### config.mk
export PLATFORM = ihp-sg13g2
export DESIGN_NAME = axi_llc_r_merge
export DESIGN_NICKNAME = d
export VERILOG_FILES = /design/src/rtl/axi_llc_pkg.sv /design/src/rtl/axi_llc_r_skid.sv /design/src/rtl/axi_llc_r_merge.sv
export SDC_FILE = /design/constraint.sdc
export NUM_CORES = 1
export LEC_CHECK = 0
export ABC_AREA = 1
export ABC_CLOCK_PERIOD_IN_PS = 2900
export BUFFER_PORTS_ARGS = -buffer_cell sg13g2_buf_2
export CAP_MARGIN = 20
export CORE_ASPECT_RATIO = 0.5
export CORE_UTILIZATION = 55
export CTS_CLUSTER_DIAMETER = 60
export CTS_CLUSTER_SIZE = 5
export DETAILED_ROUTE_END_ITERATION = 16
export HOLD_SLACK_MARGIN = 0.03
export PLACE_DENSITY = 0.83
export SETUP_SLACK_MARGIN = 0.02
export SYNTH_ARGS = -nofsm -noshare
export SYNTH_HDL_FRONTEND = slang
export SYNTH_SLANG_ARGS = --single-unit
### constraint.sdc
create_clock -name clk_i -period 2.9 [get_ports clk_i]
set_input_delay 0.145 -clock clk_i [delete_from_list [all_inputs] [get_ports clk_i]]
set_output_delay 0.145 -clock clk_i [all_outputs]
set_load 0.05 [all_outputs]
### src/rtl/axi_llc_pkg.sv
// Shared types and constants for the LLC R-channel merge.
package axi_llc_pkg;

  // Merge FSM: either free to arbitrate or locked to one producer's burst.
  typedef enum logic [0:0] {
    RMergeIdle   = 1'b0,
    RMergeLocked = 1'b1
  } r_merge_state_e;

  // Producer index assignment on the merge inputs.
  localparam int unsigned RMergeReadUnit = 32'd0;
  localparam int unsigned RMergeBypass   = 32'd1;
  localparam int unsigned RMergeNumInp   = 32'd2;

  // Default slave-port R channel beat.
  typedef struct packed {
    logic [3:0]  id;
    logic [31:0] data;
    logic [1:0]  resp;
    logic        last;
    logic [0:0]  user;
  } axi_llc_r_chan_t;

  // Index following idx, wrapping modulo n.
  function automatic int unsigned r_merge_next_idx(input int unsigned idx, input int unsigned n);
    return (idx + 32'd1) % n;
  endfunction

endpackage

### src/rtl/axi_llc_r_skid.sv
// Two-entry skid buffer. Input ready depends only on the registered fill
// count, so there is no combinational path from out_ready_i to in_ready_o.
module axi_llc_r_skid #(
  parameter type dtype = logic
) (
  input  logic       clk_i,
  input  logic       rst_i,
  input  dtype       in_data_i,
  input  logic       in_valid_i,
  output logic       in_ready_o,
  output dtype       out_data_o,
  output logic       out_valid_o,
  input  logic       out_ready_i,
  output logic [1:0] count_o
);

  dtype       r_mem [2];
  logic       r_wr_ptr;
  logic       r_rd_ptr;
  logic [1:0] r_count;
  logic       w_push;
  logic       w_pop;

  assign in_ready_o  = (r_count != 2'd2);
  assign out_valid_o = (r_count != 2'd0);
  assign w_push      = in_valid_i & in_ready_o;
  assign w_pop       = out_valid_o & out_ready_i;
  assign out_data_o  = out_valid_o ? r_mem[r_rd_ptr] : '0;
  assign count_o     = r_count;

  // Storage, pointers and fill count; push and pop may coincide.
  always_ff @(posedge clk_i) begin
    if (rst_i) begin
      r_mem[0] <= '0;
      r_mem[1] <= '0;
      r_wr_ptr <= 1'b0;
      r_rd_ptr <= 1'b0;
      r_count  <= 2'd0;
    end else begin
      if (w_push) begin
        r_mem[r_wr_ptr] <= in_data_i;
        r_wr_ptr        <= ~r_wr_ptr;
      end
      if (w_pop) begin
        r_rd_ptr <= ~r_rd_ptr;
      end
      case ({w_push, w_pop})
        2'b10:   r_count <= r_count + 2'd1;
        2'b01:   r_count <= r_count - 2'd1;
        default: r_count <= r_count;
      endcase
    end
  end

endmodule

### src/rtl/axi_llc_r_merge.sv
// Merges R bursts from NumInp producers onto one R channel. Bursts are
// atomic: the winner stays granted until it delivers its last beat.
module axi_llc_r_merge
  import axi_llc_pkg::*;
#(
  parameter int unsigned NumInp   = 32'd2,
  parameter bit          RoundRob = 1'b1,
  parameter type         r_chan_t = axi_llc_r_chan_t,
  localparam int unsigned IdxW    = (NumInp > 32'd1) ? $clog2(NumInp) : 32'd1
) (
  input  logic                   clk_i,
  input  logic                   rst_i,
  input  r_chan_t [NumInp-1:0]   inp_r_i,
  input  logic    [NumInp-1:0]   inp_valid_i,
  output logic    [NumInp-1:0]   inp_ready_o,
  output r_chan_t                r_chan_o,
  output logic                   r_valid_o,
  input  logic                   r_ready_i,
  output logic                   busy_o,
  output logic    [IdxW-1:0]     sel_o
);

  r_merge_state_e  r_state;
  r_merge_state_e  w_state_nxt;
  logic [IdxW-1:0] r_sel;
  logic [IdxW-1:0] w_sel_nxt;
  logic [IdxW-1:0] r_rr_ptr;
  logic [IdxW-1:0] w_rr_nxt;
  logic [IdxW-1:0] w_cand;
  logic [IdxW-1:0] w_win;
  logic [IdxW-1:0] w_gnt_idx;
  logic            w_found;
  logic            w_gnt;
  logic            w_hs;
  logic            w_space;
  logic [1:0]      w_count;
  r_chan_t         w_beat;

  // Arbiter: first valid producer at or after rr_ptr, or lowest valid index.
  always_comb begin
    w_found = 1'b0;
    w_win   = '0;
    w_cand  = '0;
    for (int k = 0; k < int'(NumInp); k++) begin
      if (RoundRob) begin
        w_cand = IdxW'((32'(r_rr_ptr) + 32'(k)) % NumInp);
      end else begin
        w_cand = IdxW'(k);
      end
      if (!w_found && inp_valid_i[w_cand]) begin
        w_found = 1'b1;
        w_win   = w_cand;
      end else begin
        w_found = w_found;
      end
    end
  end

  // Grant, handshake and next-state logic; no grant while reset is asserted.
  always_comb begin
    w_state_nxt = r_state;
    w_sel_nxt   = r_sel;
    w_rr_nxt    = r_rr_ptr;
    w_gnt_idx   = '0;
    w_gnt       = 1'b0;
    inp_ready_o = '0;
    case (r_state)
      RMergeIdle: begin
        w_gnt_idx = w_win;
        w_gnt     = w_found & w_space & ~rst_i;
      end
      RMergeLocked: begin
        w_gnt_idx = r_sel;
        w_gnt     = w_space & ~rst_i;
      end
      default: begin
        w_gnt_idx = '0;
        w_gnt     = 1'b0;
      end
    endcase
    if (w_gnt) begin
      inp_ready_o[w_gnt_idx] = 1'b1;
    end else begin
      inp_ready_o = '0;
    end
    w_hs   = w_gnt & inp_valid_i[w_gnt_idx];
    w_beat = inp_r_i[w_gnt_idx];
    if (w_hs) begin
      if (w_beat.last) begin
        w_state_nxt = RMergeIdle;
        w_rr_nxt    = IdxW'(r_merge_next_idx(32'(w_gnt_idx), NumInp));
      end else begin
        w_state_nxt = RMergeLocked;
        w_sel_nxt   = w_gnt_idx;
      end
    end else begin
      w_state_nxt = r_state;
    end
  end

  // FSM state, locked producer and round-robin pointer.
  always_ff @(posedge clk_i) begin
    if (rst_i) begin
      r_state  <= RMergeIdle;
      r_sel    <= '0;
      r_rr_ptr <= '0;
    end else begin
      r_state  <= w_state_nxt;
      r_sel    <= w_sel_nxt;
      r_rr_ptr <= w_rr_nxt;
    end
  end

  axi_llc_r_skid #(
    .dtype (r_chan_t)
  ) u_skid (
    .clk_i       (clk_i),
    .rst_i       (rst_i),
    .in_data_i   (w_beat),
    .in_valid_i  (w_hs),
    .in_ready_o  (w_space),
    .out_data_o  (r_chan_o),
    .out_valid_o (r_valid_o),
    .out_ready_i (r_ready_i),
    .count_o     (w_count)
  );

  assign busy_o = (r_state == RMergeLocked) | (w_count != 2'd0);
  assign sel_o  = r_sel;

endmodule

==> results_tabular.tex, run 1 <==
\begin{tabular}{lr}
\hline
Metric & Value \\
\hline
\multicolumn{2}{l}{\textbf{Power}} \\
Maximum resistive drop on vdd & 4.442 mV \\
Sw Ratio & 23.09\% \\
Clock group share of total power & 33.0\% \\
Share of total power in sequential cells & 49.6\% \\
Reported leakage power & 339.3 nW \\
Switching power & 0.8497 mW \\
Combinational group share of total power & 17.4\% \\
Power per standard cell area & 330.2 nW/µm² \\
Internal power of the cells & 2.830 mW \\
Final total power & 3.680 mW \\
\multicolumn{2}{l}{\textbf{Worst setup path}} \\
Worst setup path startpoint & u\_skid.count\_o[0] \\
Crit path to & r\_chan\_o[25] \\
Critical register-to-register path startpoint & u\_skid.count\_o[0] \\
Data arrival at the endpoint of the critical path & 1.78 ns \\
Buffer and inverter count on the worst path & 7 \\
Required time at the worst-slack endpoint & 2.76 ns \\
Ordered cell list for the critical path & inv\_2 -> buf\_1 -> buf\_1 -> buf\_1 -> buf\_1 -> buf\_1 -> a221oi\_1 -> buf\_2 \\
Top Family by Delay on Critical Path & buffers and inverters \\
Count of cells along the worst register-to-register path & 12 \\
Destination of the worst register-to-register timing path & u\_skid.r\_mem[1][23] \\
Number of cells on the critical path & 8 \\
Critical Path Max Stage Delay & 0.23 ns \\
Critical path class & reg2out \\
Largest fanout on the critical path & 8 \\
Cell with the largest stage delay on the worst path & buf\_1 \\
Critical Path Most Common Cell & buf\_1 \\
Worst-case register-to-register setup slack & 1.14 ns \\
Crit. End Element & primary output \\
CP Launch Type & flip-flop \\
\multicolumn{2}{l}{\textbf{Logic synthesis}} \\
Compound-Gate Fraction of Synth Area & 16.32\% \\
Area share of the largest cell type after synthesis & 49.83\% \\
Area share of and/or/nand/nor cells after synthesis & 13.84\% \\
Average instance area after synthesis & 15.76 µm² \\
Share of the synthesized netlist area taken by xor and xnor gates & 0\% \\
Multiplexer fraction of the synthesized cell area & 8.180\% \\
Synthesized instance count & 549 \\
Largest cells by area after synthesis & dfrbpq\_1, o21ai\_1, mux2\_1 \\
Part of the Yosys area used for sequential elements & 49.83\% \\
Most instantiated library cell after synthesis & nand2\_1 \\
Leading area contributor after synthesis & dfrbpq\_1 \\
Post-synthesis cell area & 8651 µm² \\
Number of different library cells in the post-synthesis netlist & 21 \\
Synth top cells by count & nand2\_1, inv\_1, dfrbpq\_1 \\
Number of warnings reported in the yosys synthesis log & 1 \\
Flip-flop cell with the highest count after synthesis & dfrbpq\_1 \\
Dominant combinational cell family by area after synthesis & compound AO/OA/AOI/OAI gates \\
Synthesis-stage register bit count & 88 \\
\multicolumn{2}{l}{\textbf{Global routing}} \\
GRT Metal3 Usage & 13.20\% \\
Global routing Metal2 resource utilization & 26.20\% \\
Wire length of the first global-routing pass & 29.04 mm \\
Overflow left after global routing & 0 \\
Global-route usage over all layers & 9.510\% \\
Initial antenna violation count & 0 \\
Largest net degree at the start of global routing & 17 \\
Vias in the first global route & 4434 \\
Global route hottest layer & Metal2 \\
GR Metal4 Demand/Resource & 0.1692\% \\
\multicolumn{2}{l}{\textbf{Routing}} \\
Detail-routed net length per standard cell & 22.92 µm \\
Remaining antenna violation count after routing & 0 \\
Metal4 routed wirelength & 843 µm \\
Post-Route WL & 18.45 mm \\
Count of unresolved DRC violations after routing & 0 \\
Post-route Metal2 wirelength & 10.46 mm \\
Metal3 wire length & 7.152 mm \\
Drt pass-1 iters & 4 \\
Violation count after the first detailed-route iteration & 348 \\
Vias after detailed routing & 4358 \\
Ratio of routed vias to standard cells & 5.414 \\
\multicolumn{2}{l}{\textbf{Clock tree}} \\
CTS tree & built \\
Number of levels the H-tree was split into & 4 \\
Number of clock buffers inserted by TritonCTS & 17 \\
Clock network latency to the later pin of the worst-skew pair & 0.30 ns \\
Post-CTS setup repair buffer count & 0 \\
Root buffer cell & buf\_8 \\
Number of buffers on the longest clock path & 2 \\
Clock sinks & 88 \\
Clock slew seen by the registers of the worst setup and hold paths & 0.03 ns \\
\multicolumn{2}{l}{\textbf{Placed design}} \\
Routability cong. & 0.5185 \\
Detailed placer's ending HPWL & 14.50 mm \\
Placement-stage cell area & 10340 µm² \\
IO Port Bufs & 129 \\
Place WS & 1.134 ns \\
\multicolumn{2}{l}{\textbf{Run status}} \\
Violations in the final reports & fanout limit \\
Outcome & complete, but fails checks \\
\multicolumn{2}{l}{\textbf{Timing}} \\
Slew of the pin with the lowest slew margin & 0.2419 ns \\
Setup repair after global routing missed its margin & no \\
Clock tree skew after final layout & 0.003123 ns \\
Tcrit/Tclk final & 66.23\% \\
Worst Hold Margin & 0.09010 ns \\
Fin. Hold Viols & 0 \\
Max\_slew headroom & 90.35\% \\
\# setup viols final & 0 \\
Number of max-slew violations in the final report & 0 \\
Pins over their fanout limit & 1 \\
Post-layout min period & 1.921 ns \\
Minimum setup slack in the final design & 0.9792 ns \\
Final total negative setup slack & 0 ns \\
Fmax & 520.6 MHz \\
\multicolumn{2}{l}{\textbf{Cells and area}} \\
Share of post-route cells with drive strength above 1 & 20.00\% \\
Number of nets in the finished design & 884 \\
Sequential cell area in the final layout & 4311 µm² \\
Final instance area & 11150 µm² \\
Filler cell count & 682 \\
Number of antenna repair diodes & 0 \\
Area added between synthesis and finish & 28.84\% \\
Multi-input gate area in the final layout & 3317 µm² \\
\multicolumn{2}{l}{\textbf{Min path}} \\
Classification of the worst-slack hold path & in2reg \\
\multicolumn{2}{l}{\textbf{Flow run}} \\
Max Cap Viol & 0 \\
\multicolumn{2}{l}{\textbf{Die}} \\
Height of the die & 123.7 µm \\
Initial cell density of the core & 56.33\% \\
Chip Width & 212.4 µm \\
Number of cell rows & 23 \\
Top-level port count & 130 \\
Total core area & 15360 µm² \\
Area of the die & 26270 µm² \\
N\_taps & 0 \\
\hline
\end{tabular}
==> cell usage in the layout (no fill, tap or decap), types with 5 or more instances in the layout <==
master | netlist | routed
a21oi_1 | 7 | 7
a221oi_1 | 40 | 40
buf_1 | 21 | 51
buf_16 | 0 | 16
buf_2 | 4 | 130
dfrbpq_1 | 88 | 88
inv_1 | 89 | 97
inv_2 | 5 | 5
mux2_1 | 39 | 39
nand2_1 | 93 | 93
nand2_2 | 6 | 6
nand3_1 | 6 | 6
nor2_1 | 46 | 46
o21ai_1 | 83 | 83
tiehi | 1 | 88
==> metal layers <==
layer / vias up / part of all wire [%]
Metal2: 1891 / 57
Metal1: 2290 / -
Metal4: 0 / 4.6
Metal3: 177 / 39
Metal5: - / 0
==> state kept, by name (all words and copies together) (netlist names), named ones only <==
signal and flops:
u_skid.r_mem 80, u_skid.count_o 2, u_skid.r_rd_ptr 1, r_rr_ptr 1
u_skid.r_wr_ptr 1, r_state 1, sel_o 1
==> area by class of cell <==
class                   count  area share (%)
flip-flops and latches     88           38.68
multi-input cells         328           29.76
repair buffers            182           14.05
clock buffers              17           6.723
tie cells                  88           5.730
inverters                  94           4.672
clock inverters             8          0.3907
==> through the flow <==
stage                     util [%]  std cells
after floorplan                  -        636
after global placement       67.31        779
after detailed placement     67.31        779
after CTS                    72.58        805
after global routing         72.58        805
final                        72.58        805
==> logic make-up after synthesis <==
| kind of cell | count (synthesis) |
|---|---|
| other | 1 |
| buffers and inverters | 132 |
| AO/OA/AOI/OAI | 131 |
| AND/OR/NAND/NOR | 158 |
| multiplexers | 39 |
| flip-flops | 88 |
==> repair_timing <==
action | CTS | global route
endpoints found under the hold margin | 3 | 0
gates resized for setup | 0 | 0
hold buffers | 1 | 0
==> power groups by stage <==
stage / Sequential [mW] / Clock, mW / Combinational [mW]
finish: 1.82 / 1.22 / 0.641
global route: 1.83 / 1.28 / 0.705
CTS: 1.82 / 1.23 / 0.640
detailed placement: 1.84 / 0 / 0.633
global placement: 1.83 / 0 / 0.622
floorplan: 1.82 / 0 / 0.461
==> worst min path at each step <==
| stage | startpoint | endpoint | depth (start not counted) |
|---|---|---|---|
| 3_5_place_dp | u_skid.r_rd_ptr | u_skid.r_rd_ptr | 1 |
| 3_3_place_gp | u_skid.r_rd_ptr | u_skid.r_rd_ptr | 1 |
| 2_1_floorplan | rst_i | sel_o | 1 |
| 6_report | inp_r_i[41] | sel_o | 4 |
| 4_1_cts | inp_r_i[41] | sel_o | 4 |
| 5_1_grt | inp_r_i[41] | sel_o | 4 |
==> worst reg2reg max path, stage delays in order (launching register included) <==
cell and delay, ns:
dfrbpq_1 0.21, inv_2 0.04, nand2_1 0.03, nand2_1 0.07, nor2_2 0.08, nand3_1 0.13, nand2_2 0.12, nand2_1 0.11
nand2_2 0.10, buf_1 0.17, buf_1 0.23, buf_1 0.25, o21ai_1 0.10
No activity file was read; power rests on OpenSTA's default activity.
==> run 2, diff against run 1 <==
Settings changed: ABC_CLOCK_PERIOD_IN_PS 2900 to 1700, CORE_UTILIZATION 55 to 49, PLACE_DENSITY 0.83 to 0.78.
Clock period 2.9 ns to 1.7 ns, I/O delays scaled along.
==> run 2 against run 1 <==
Against the previous run: the flow still finishes with violations (fanout limit); combinational power up 76%; non-clock buffer count up 10; worst hold slack worse by 0.0070 ns; critical endpoint is now u_skid.r_mem[1][25]; largest cell class unchanged.
==> results_tabular.tex, run 2 (synthesized netlist as in run 1, its figures left out) <==
\begin{tabular}{lr}
\hline
Metric & Value \\
\hline
\multicolumn{2}{l}{\textbf{Worst setup path}} \\
CP Launch Type & primary input \\
Critical path class & in2reg \\
Worst setup path startpoint & rst\_i \\
Largest fanout on the critical path & 8 \\
Crit. End Element & flip-flop \\
Critical register-to-register path startpoint & r\_state \\
Data arrival at the endpoint of the critical path & 1.70 ns \\
Required time at the worst-slack endpoint & 1.85 ns \\
\multicolumn{2}{l}{\textbf{Clock tree}} \\
Clock sinks & 88 \\
Clock network latency to the later pin of the worst-skew pair & 0.30 ns \\
Root buffer cell & buf\_8 \\
CTS tree & built \\
Number of levels the H-tree was split into & 4 \\
Number of clock buffers inserted by TritonCTS & 17 \\
Number of buffers on the longest clock path & 2 \\
Clock slew seen by the registers of the worst setup and hold paths & 0.03 ns \\
\multicolumn{2}{l}{\textbf{Timing}} \\
Post-layout min period & 1.546 ns \\
Final total negative setup slack & 0 ns \\
Max\_slew headroom & 90.69\% \\
Slew of the pin with the lowest slew margin & 0.2335 ns \\
Clock tree skew after final layout & 0.004508 ns \\
Fmax & 646.8 MHz \\
Tcrit/Tclk final & 90.94\% \\
Fin. Hold Viols & 0 \\
Worst Hold Margin & 0.08314 ns \\
Number of max-slew violations in the final report & 0 \\
Setup repair after global routing missed its margin & no \\
\# setup viols final & 0 \\
Pins over their fanout limit & 1 \\
\multicolumn{2}{l}{\textbf{Global routing}} \\
Global-route usage over all layers & 8.619\% \\
Overflow left after global routing & 0 \\
Largest net degree at the start of global routing & 17 \\
Initial antenna violation count & 0 \\
Wire length of the first global-routing pass & 28.46 mm \\
Vias in the first global route & 4494 \\
\multicolumn{2}{l}{\textbf{Die}} \\
N\_taps & 0 \\
Chip Width & 222.9 µm \\
Total core area & 16980 µm² \\
Height of the die & 129.0 µm \\
Initial cell density of the core & 50.94\% \\
Top-level port count & 130 \\
Number of cell rows & 24 \\
Area of the die & 28750 µm² \\
\multicolumn{2}{l}{\textbf{Routing}} \\
Ratio of routed vias to standard cells & 5.207 \\
Post-Route WL & 18.50 mm \\
Detail-routed net length per standard cell & 22.70 µm \\
Drt pass-1 iters & 4 \\
Count of unresolved DRC violations after routing & 0 \\
Metal3 wire length & 7.687 mm \\
Violation count after the first detailed-route iteration & 232 \\
Remaining antenna violation count after routing & 0 \\
Vias after detailed routing & 4244 \\
Post-route Metal2 wirelength & 10.42 mm \\
Metal4 routed wirelength & 395 µm \\
\multicolumn{2}{l}{\textbf{Power}} \\
Reported leakage power & 423.2 nW \\
Power per standard cell area & 556.7 nW/µm² \\
Maximum resistive drop on vdd & 8.231 mV \\
\multicolumn{2}{l}{\textbf{Placed design}} \\
Detailed placer's ending HPWL & 14.80 mm \\
Routability cong. & 0.5336 \\
Cell count after placement & 788 \\
IO Port Bufs & 129 \\
Placement-stage cell area & 10480 µm² \\
\multicolumn{2}{l}{\textbf{Cells and area}} \\
Final instance area & 11330 µm² \\
Max FFs per register & 80 \\
Multi-input gate area in the final layout & 3317 µm² \\
Number of antenna repair diodes & 0 \\
Area added between synthesis and finish & 30.96\% \\
Sequential cell area in the final layout & 4311 µm² \\
Most frequent standard cell in the layout excluding fill and tap cells & buf\_2 \\
Filler cell count & 872 \\
Most flop-heavy register & u\_skid.r\_mem \\
Share of post-route cells with drive strength above 1 & 21.23\% \\
Number of nets in the finished design & 894 \\
Commonest cells after routing, fill and taps aside & buf\_2, inv\_1, nand2\_1 \\
Non-filler cells in the finished layout & 815 \\
\multicolumn{2}{l}{\textbf{Run status}} \\
Outcome & complete, but fails checks \\
Violations in the final reports & fanout limit \\
\multicolumn{2}{l}{\textbf{Flow run}} \\
Max Cap Viol & 0 \\
\multicolumn{2}{l}{\textbf{Min path}} \\
Hold Crit Start & inp\_r\_i[75] \\
Classification of the worst-slack hold path & in2reg \\
\hline
\end{tabular}
run 2: cell count changes in the layout (fill, tap and decap cells not counted):
cell,before,now
buf_2,130,134
buf_4,0,4
buf_8,1,5
buf_1,51,48
dlygate4sd3_1,1,2
run 2: where the power goes:
group | switching, mW | internal [mW] | total [mW]
clock network | 0.653 | 1.42 | 2.07
registers | 0.0590 | 3.05 | 3.11
logic | 0.741 | 0.385 | 1.13
run 2: cell type report:
type | instances | area share, %
clock buffer | 17 | 6.614
inverter | 94 | 4.596
multi-input combinational | 328 | 29.28
sequential | 88 | 38.05
clock inverter | 8 | 0.3844
tie | 88 | 5.637
timing repair buffer | 192 | 15.44
run 2: final timing paths:
kind	endpoint	slack, ns	cells after the start
worst max-delay path	u_skid.r_mem[1][25]	0.15	13
worst min-delay path	u_skid.r_mem[1][35]	0.08	4
worst max register to register	u_skid.r_mem[1][25]	0.16	11
worst min register to register	u_skid.r_rd_ptr	0.30	1
run 2: stage by stage:
stage | total power [mW] | util [%] | worst slack, ns
6_report | 6.307 | 66.71 | 0.1540
5_1_grt | 6.534 | 66.71 | 0.03280
4_1_cts | 6.339 | 66.62 | 0.03336
3_5_place_dp | 4.240 | 61.72 | 0.2192
3_3_place_gp | 4.217 | 61.72 | 0.2794
2_1_floorplan | 3.898 | - | 0.4522
run 2: critical path: stages:
cell and delay (ns):
dlygate4sd3_1 0.36, buf_2 0.10, inv_2 0.09, nand2_1 0.08, nor2_2 0.08, nand3_1 0.13, nand2_2 0.11, nand2_1 0.12
inv_2 0.14, buf_8 0.12, buf_2 0.13, nand2_1 0.09, o21ai_1 0.06
run 2: timing repair:
| item | 4_1_cts | 5_1_grt |
|---|---|---|
| hold endpoints to repair | 3 | 0 |
| pin swaps | 0 | 2 |
| hold buffers | 2 | 0 |
| setup buffers | 0 | 0 |
| setup endpoints to repair | 3 | 8 |
| gates resized for setup | 2 | 4 |
run 2: per-layer routing:
metal   track usage, %  share of wire (%)  vias up
Metal1               -                  -     2310
Metal2           22.28                 56     1862
Metal3           13.25                 42       72
Metal4         0.03176                2.1        0
Metal5               0                  0        -
==> run 3, diff against run 2 <==
Settings changed: SYNTH_HIERARCHICAL set to 1.
==> run 3 against run 2 <==
Against the previous run: the run still ends with fanout limit unresolved; via count rose by 6.0%; sequential share of layout area is 0.82 points lower; count of clock-buffer cells in the layout is the same; maximum frequency down 5.2%; synthesized area barely moved; total power fell by 8.9%; critical path depth increased by 2; worst hold slack worse by 0.011 ns; sequential power fell by 5%; setup slack worse by 0.085 ns; combinational power shrank 39%; largest power group unchanged.
==> results_tabular.tex, run 3 <==
\begin{tabular}{lr}
\hline
Metric & Value \\
\hline
\multicolumn{2}{l}{\textbf{Placed design}} \\
Detailed placer's ending HPWL & 15.27 mm \\
Cell count after placement & 809 \\
IO Port Bufs & 129 \\
Placement-stage cell area & 10670 µm² \\
Routability cong. & 0.5054 \\
\multicolumn{2}{l}{\textbf{Cells and area}} \\
Most flop-heavy register & u\_skid/r\_mem \\
Number of nets in the finished design & 922 \\
Area added between synthesis and finish & 33.88\% \\
Final Util & 68.22\% \\
Share of post-route cells with drive strength above 1 & 21.47\% \\
Non-filler cells in the finished layout & 843 \\
Number of antenna repair diodes & 0 \\
Max FFs per register & 80 \\
Filler cell count & 841 \\
Commonest cells after routing, fill and taps aside & buf\_2, nand2\_1, tiehi \\
Final instance area & 11580 µm² \\
Most frequent standard cell in the layout excluding fill and tap cells & buf\_2 \\
\multicolumn{2}{l}{\textbf{Clock tree}} \\
Clock sinks & 88 \\
CTS tree & built \\
Number of clock buffers inserted by TritonCTS & 17 \\
Root buffer cell & buf\_8 \\
Clock network latency to the later pin of the worst-skew pair & 0.30 ns \\
Number of levels the H-tree was split into & 4 \\
Number of buffers on the longest clock path & 2 \\
Clock slew seen by the registers of the worst setup and hold paths & 0.03 ns \\
\multicolumn{2}{l}{\textbf{Routing}} \\
Metal3 wire length & 8.138 mm \\
Count of unresolved DRC violations after routing & 0 \\
Post-route Metal2 wirelength & 10.86 mm \\
Drt pass-1 iters & 5 \\
Vias after detailed routing & 4497 \\
Detail-routed net length per standard cell & 23.30 µm \\
Remaining antenna violation count after routing & 0 \\
Metal4 routed wirelength & 639 µm \\
Ratio of routed vias to standard cells & 5.335 \\
Violation count after the first detailed-route iteration & 231 \\
Post-Route WL & 19.65 mm \\
\multicolumn{2}{l}{\textbf{Logic synthesis}} \\
Number of warnings reported in the yosys synthesis log & 4 \\
Number of different library cells in the post-synthesis netlist & 18 \\
Compound-Gate Fraction of Synth Area & 12.27\% \\
Synthesis-stage register bit count & 88 \\
Share of the synthesized netlist area taken by xor and xnor gates & 0\% \\
Multiplexer fraction of the synthesized cell area & 8.178\% \\
Synth top cells by count & nand2\_1, dfrbpq\_1, inv\_1 \\
Area share of the largest cell type after synthesis & 49.82\% \\
Post-synthesis cell area & 8653 µm² \\
Synthesized instance count & 566 \\
Leading area contributor after synthesis & dfrbpq\_1 \\
Average instance area after synthesis & 15.29 µm² \\
Flip-flop cell with the highest count after synthesis & dfrbpq\_1 \\
Area share of and/or/nand/nor cells after synthesis & 21.93\% \\
Largest cells by area after synthesis & dfrbpq\_1, nand2\_1, mux2\_1 \\
Part of the Yosys area used for sequential elements & 49.82\% \\
Dominant combinational cell family by area after synthesis & simple AND/OR/NAND/NOR gates \\
Most instantiated library cell after synthesis & nand2\_1 \\
\multicolumn{2}{l}{\textbf{Die}} \\
Total core area & 16980 µm² \\
Area of the die & 28750 µm² \\
Top-level port count & 130 \\
Chip Width & 222.9 µm \\
Number of cell rows & 24 \\
N\_taps & 0 \\
Initial cell density of the core & 50.95\% \\
Height of the die & 129.0 µm \\
\multicolumn{2}{l}{\textbf{Worst setup path}} \\
Number of cells on the critical path & 15 \\
Count of cells along the worst register-to-register path & 14 \\
Critical Path Max Stage Delay & 0.36 ns \\
Critical path class & in2reg \\
Data arrival at the endpoint of the critical path & 1.81 ns \\
CP Launch Type & primary input \\
Top Family by Delay on Critical Path & buffers and inverters \\
Ordered cell list for the critical path & dlygate4sd3\_1 -> buf\_2 -> inv\_2 -> nand2\_1 -> a21oi\_2 -> nand3\_1 -> nand2\_2 -> nand2\_2 -> nor3\_2 -> buf\_2 -> inv\_4 -> buf\_4 -> buf\_1 -> nand3\_1 -> nand2\_1 \\
Cell with the largest stage delay on the worst path & dlygate4sd3\_1 \\
Crit. End Element & flip-flop \\
Required time at the worst-slack endpoint & 1.87 ns \\
Largest fanout on the critical path & 7 \\
Buffer and inverter count on the worst path & 7 \\
\multicolumn{2}{l}{\textbf{Timing}} \\
Worst Hold Margin & 0.07223 ns \\
Max\_slew headroom & 87.19\% \\
Tcrit/Tclk final & 95.95\% \\
Fin. Hold Viols & 0 \\
Pins over their fanout limit & 1 \\
Post-layout min period & 1.631 ns \\
Clock tree skew after final layout & 0.005774 ns \\
Fmax & 613.1 MHz \\
\# setup viols final & 0 \\
Number of max-slew violations in the final report & 0 \\
Slew of the pin with the lowest slew margin & 0.3212 ns \\
\multicolumn{2}{l}{\textbf{Global routing}} \\
Overflow left after global routing & 0 \\
Wire length of the first global-routing pass & 30.30 mm \\
Global-route usage over all layers & 9.091\% \\
Initial antenna violation count & 0 \\
Largest net degree at the start of global routing & 17 \\
Vias in the first global route & 4758 \\
\multicolumn{2}{l}{\textbf{Run status}} \\
Outcome & complete, but fails checks \\
Violations in the final reports & fanout limit \\
\multicolumn{2}{l}{\textbf{Power}} \\
Reported leakage power & 408.3 nW \\
Power per standard cell area & 495.8 nW/µm² \\
Final total power & 5.744 mW \\
Maximum resistive drop on vdd & 6.786 mV \\
\multicolumn{2}{l}{\textbf{Flow run}} \\
Max Cap Viol & 0 \\
\multicolumn{2}{l}{\textbf{Min path}} \\
Hold Crit Depth & 4 \\
Classification of the worst-slack hold path & in2reg \\
\hline
\end{tabular}
-- run 3: changes by cell type in the layout (fill, tap and decap cells not counted), moves of 5 or more --
cell	previous run	this run
inv_1	97	60
nand3_1	6	45
nand2_1	93	135
buf_2	134	139
o21ai_1	83	44
buf_1	48	61
nor2_1	46	52
-- run 3: worst min-delay path, delay by kind of cell --
family | cells | cell delay, ns
and+or+nand+nor | 1 | 0.05
buffers and inverters | 1 | 0.06
AOI/OAI and AO/OA | 2 | 0.13
-- run 3: logic make-up after synthesis --
logic type,Yosys count
compound gates,93
simple gates,244
mux,39
other cells,2
buf+inv,100
flops,88
-- run 3: stage by stage --
stage	TNS [ns]	setup WS (ns)
after floorplan	0	0.3307
after global placement	0	0.1607
after detailed placement	0	0.03991
after CTS	0	0.02890
after global routing	-0.9782	-0.06640
final	0	0.06887
-- run 3: layout make-up --
class / instances / area, µm² / area share [%]
multi-input combinational: 376 / 3672 / 31.70
tie: 88 / 638.7 / 5.513
clock inverter: 8 / 43.55 / 0.3759
timing repair buffer: 209 / 1845 / 15.93
clock buffer: 17 / 749.3 / 6.468
inverter: 57 / 323.0 / 2.788
sequential: 88 / 4313 / 37.23
-- run 3: final timing paths --
path,endpoint,slack [ns],startpoint
worst max register to register,u_skid/r_mem[0][15],0.09,u_skid/count_o[0]
worst max-delay path,u_skid/r_mem[0][15],0.07,rst_i
worst min register to register,u_skid/r_mem[0][1],0.29,u_skid/r_mem[0][1]
worst min-delay path,r_state,0.07,inp_r_i[1]
-- run 3: repair_timing --
action | in CTS | in global routing
endpoints found under the hold margin | 3 | 0
resized for setup | 4 | 11
setup endpoints to repair | 4 | 84
setup buffers | 0 | 8
hold buffers | 1 | 0
pin swaps | 1 | 8
-- run 3: metal layers --
layer | global-route usage (%) | up-vias | share of wire [%]
Metal1 | - | 2419 | -
Metal2 | 23.27 | 1958 | 55
Metal3 | 14.16 | 118 | 41
Metal4 | 0.03176 | 2 | 3.3
Metal5 | 0 | - | 0.031
-- run 3: power breakdown --
part	switching (mW)	total, mW	internal (mW)
clock network	0.663	2.08	1.42
logic	0.435	0.694	0.259
registers	0.0344	2.97	2.93
total	1.13	5.74	4.61
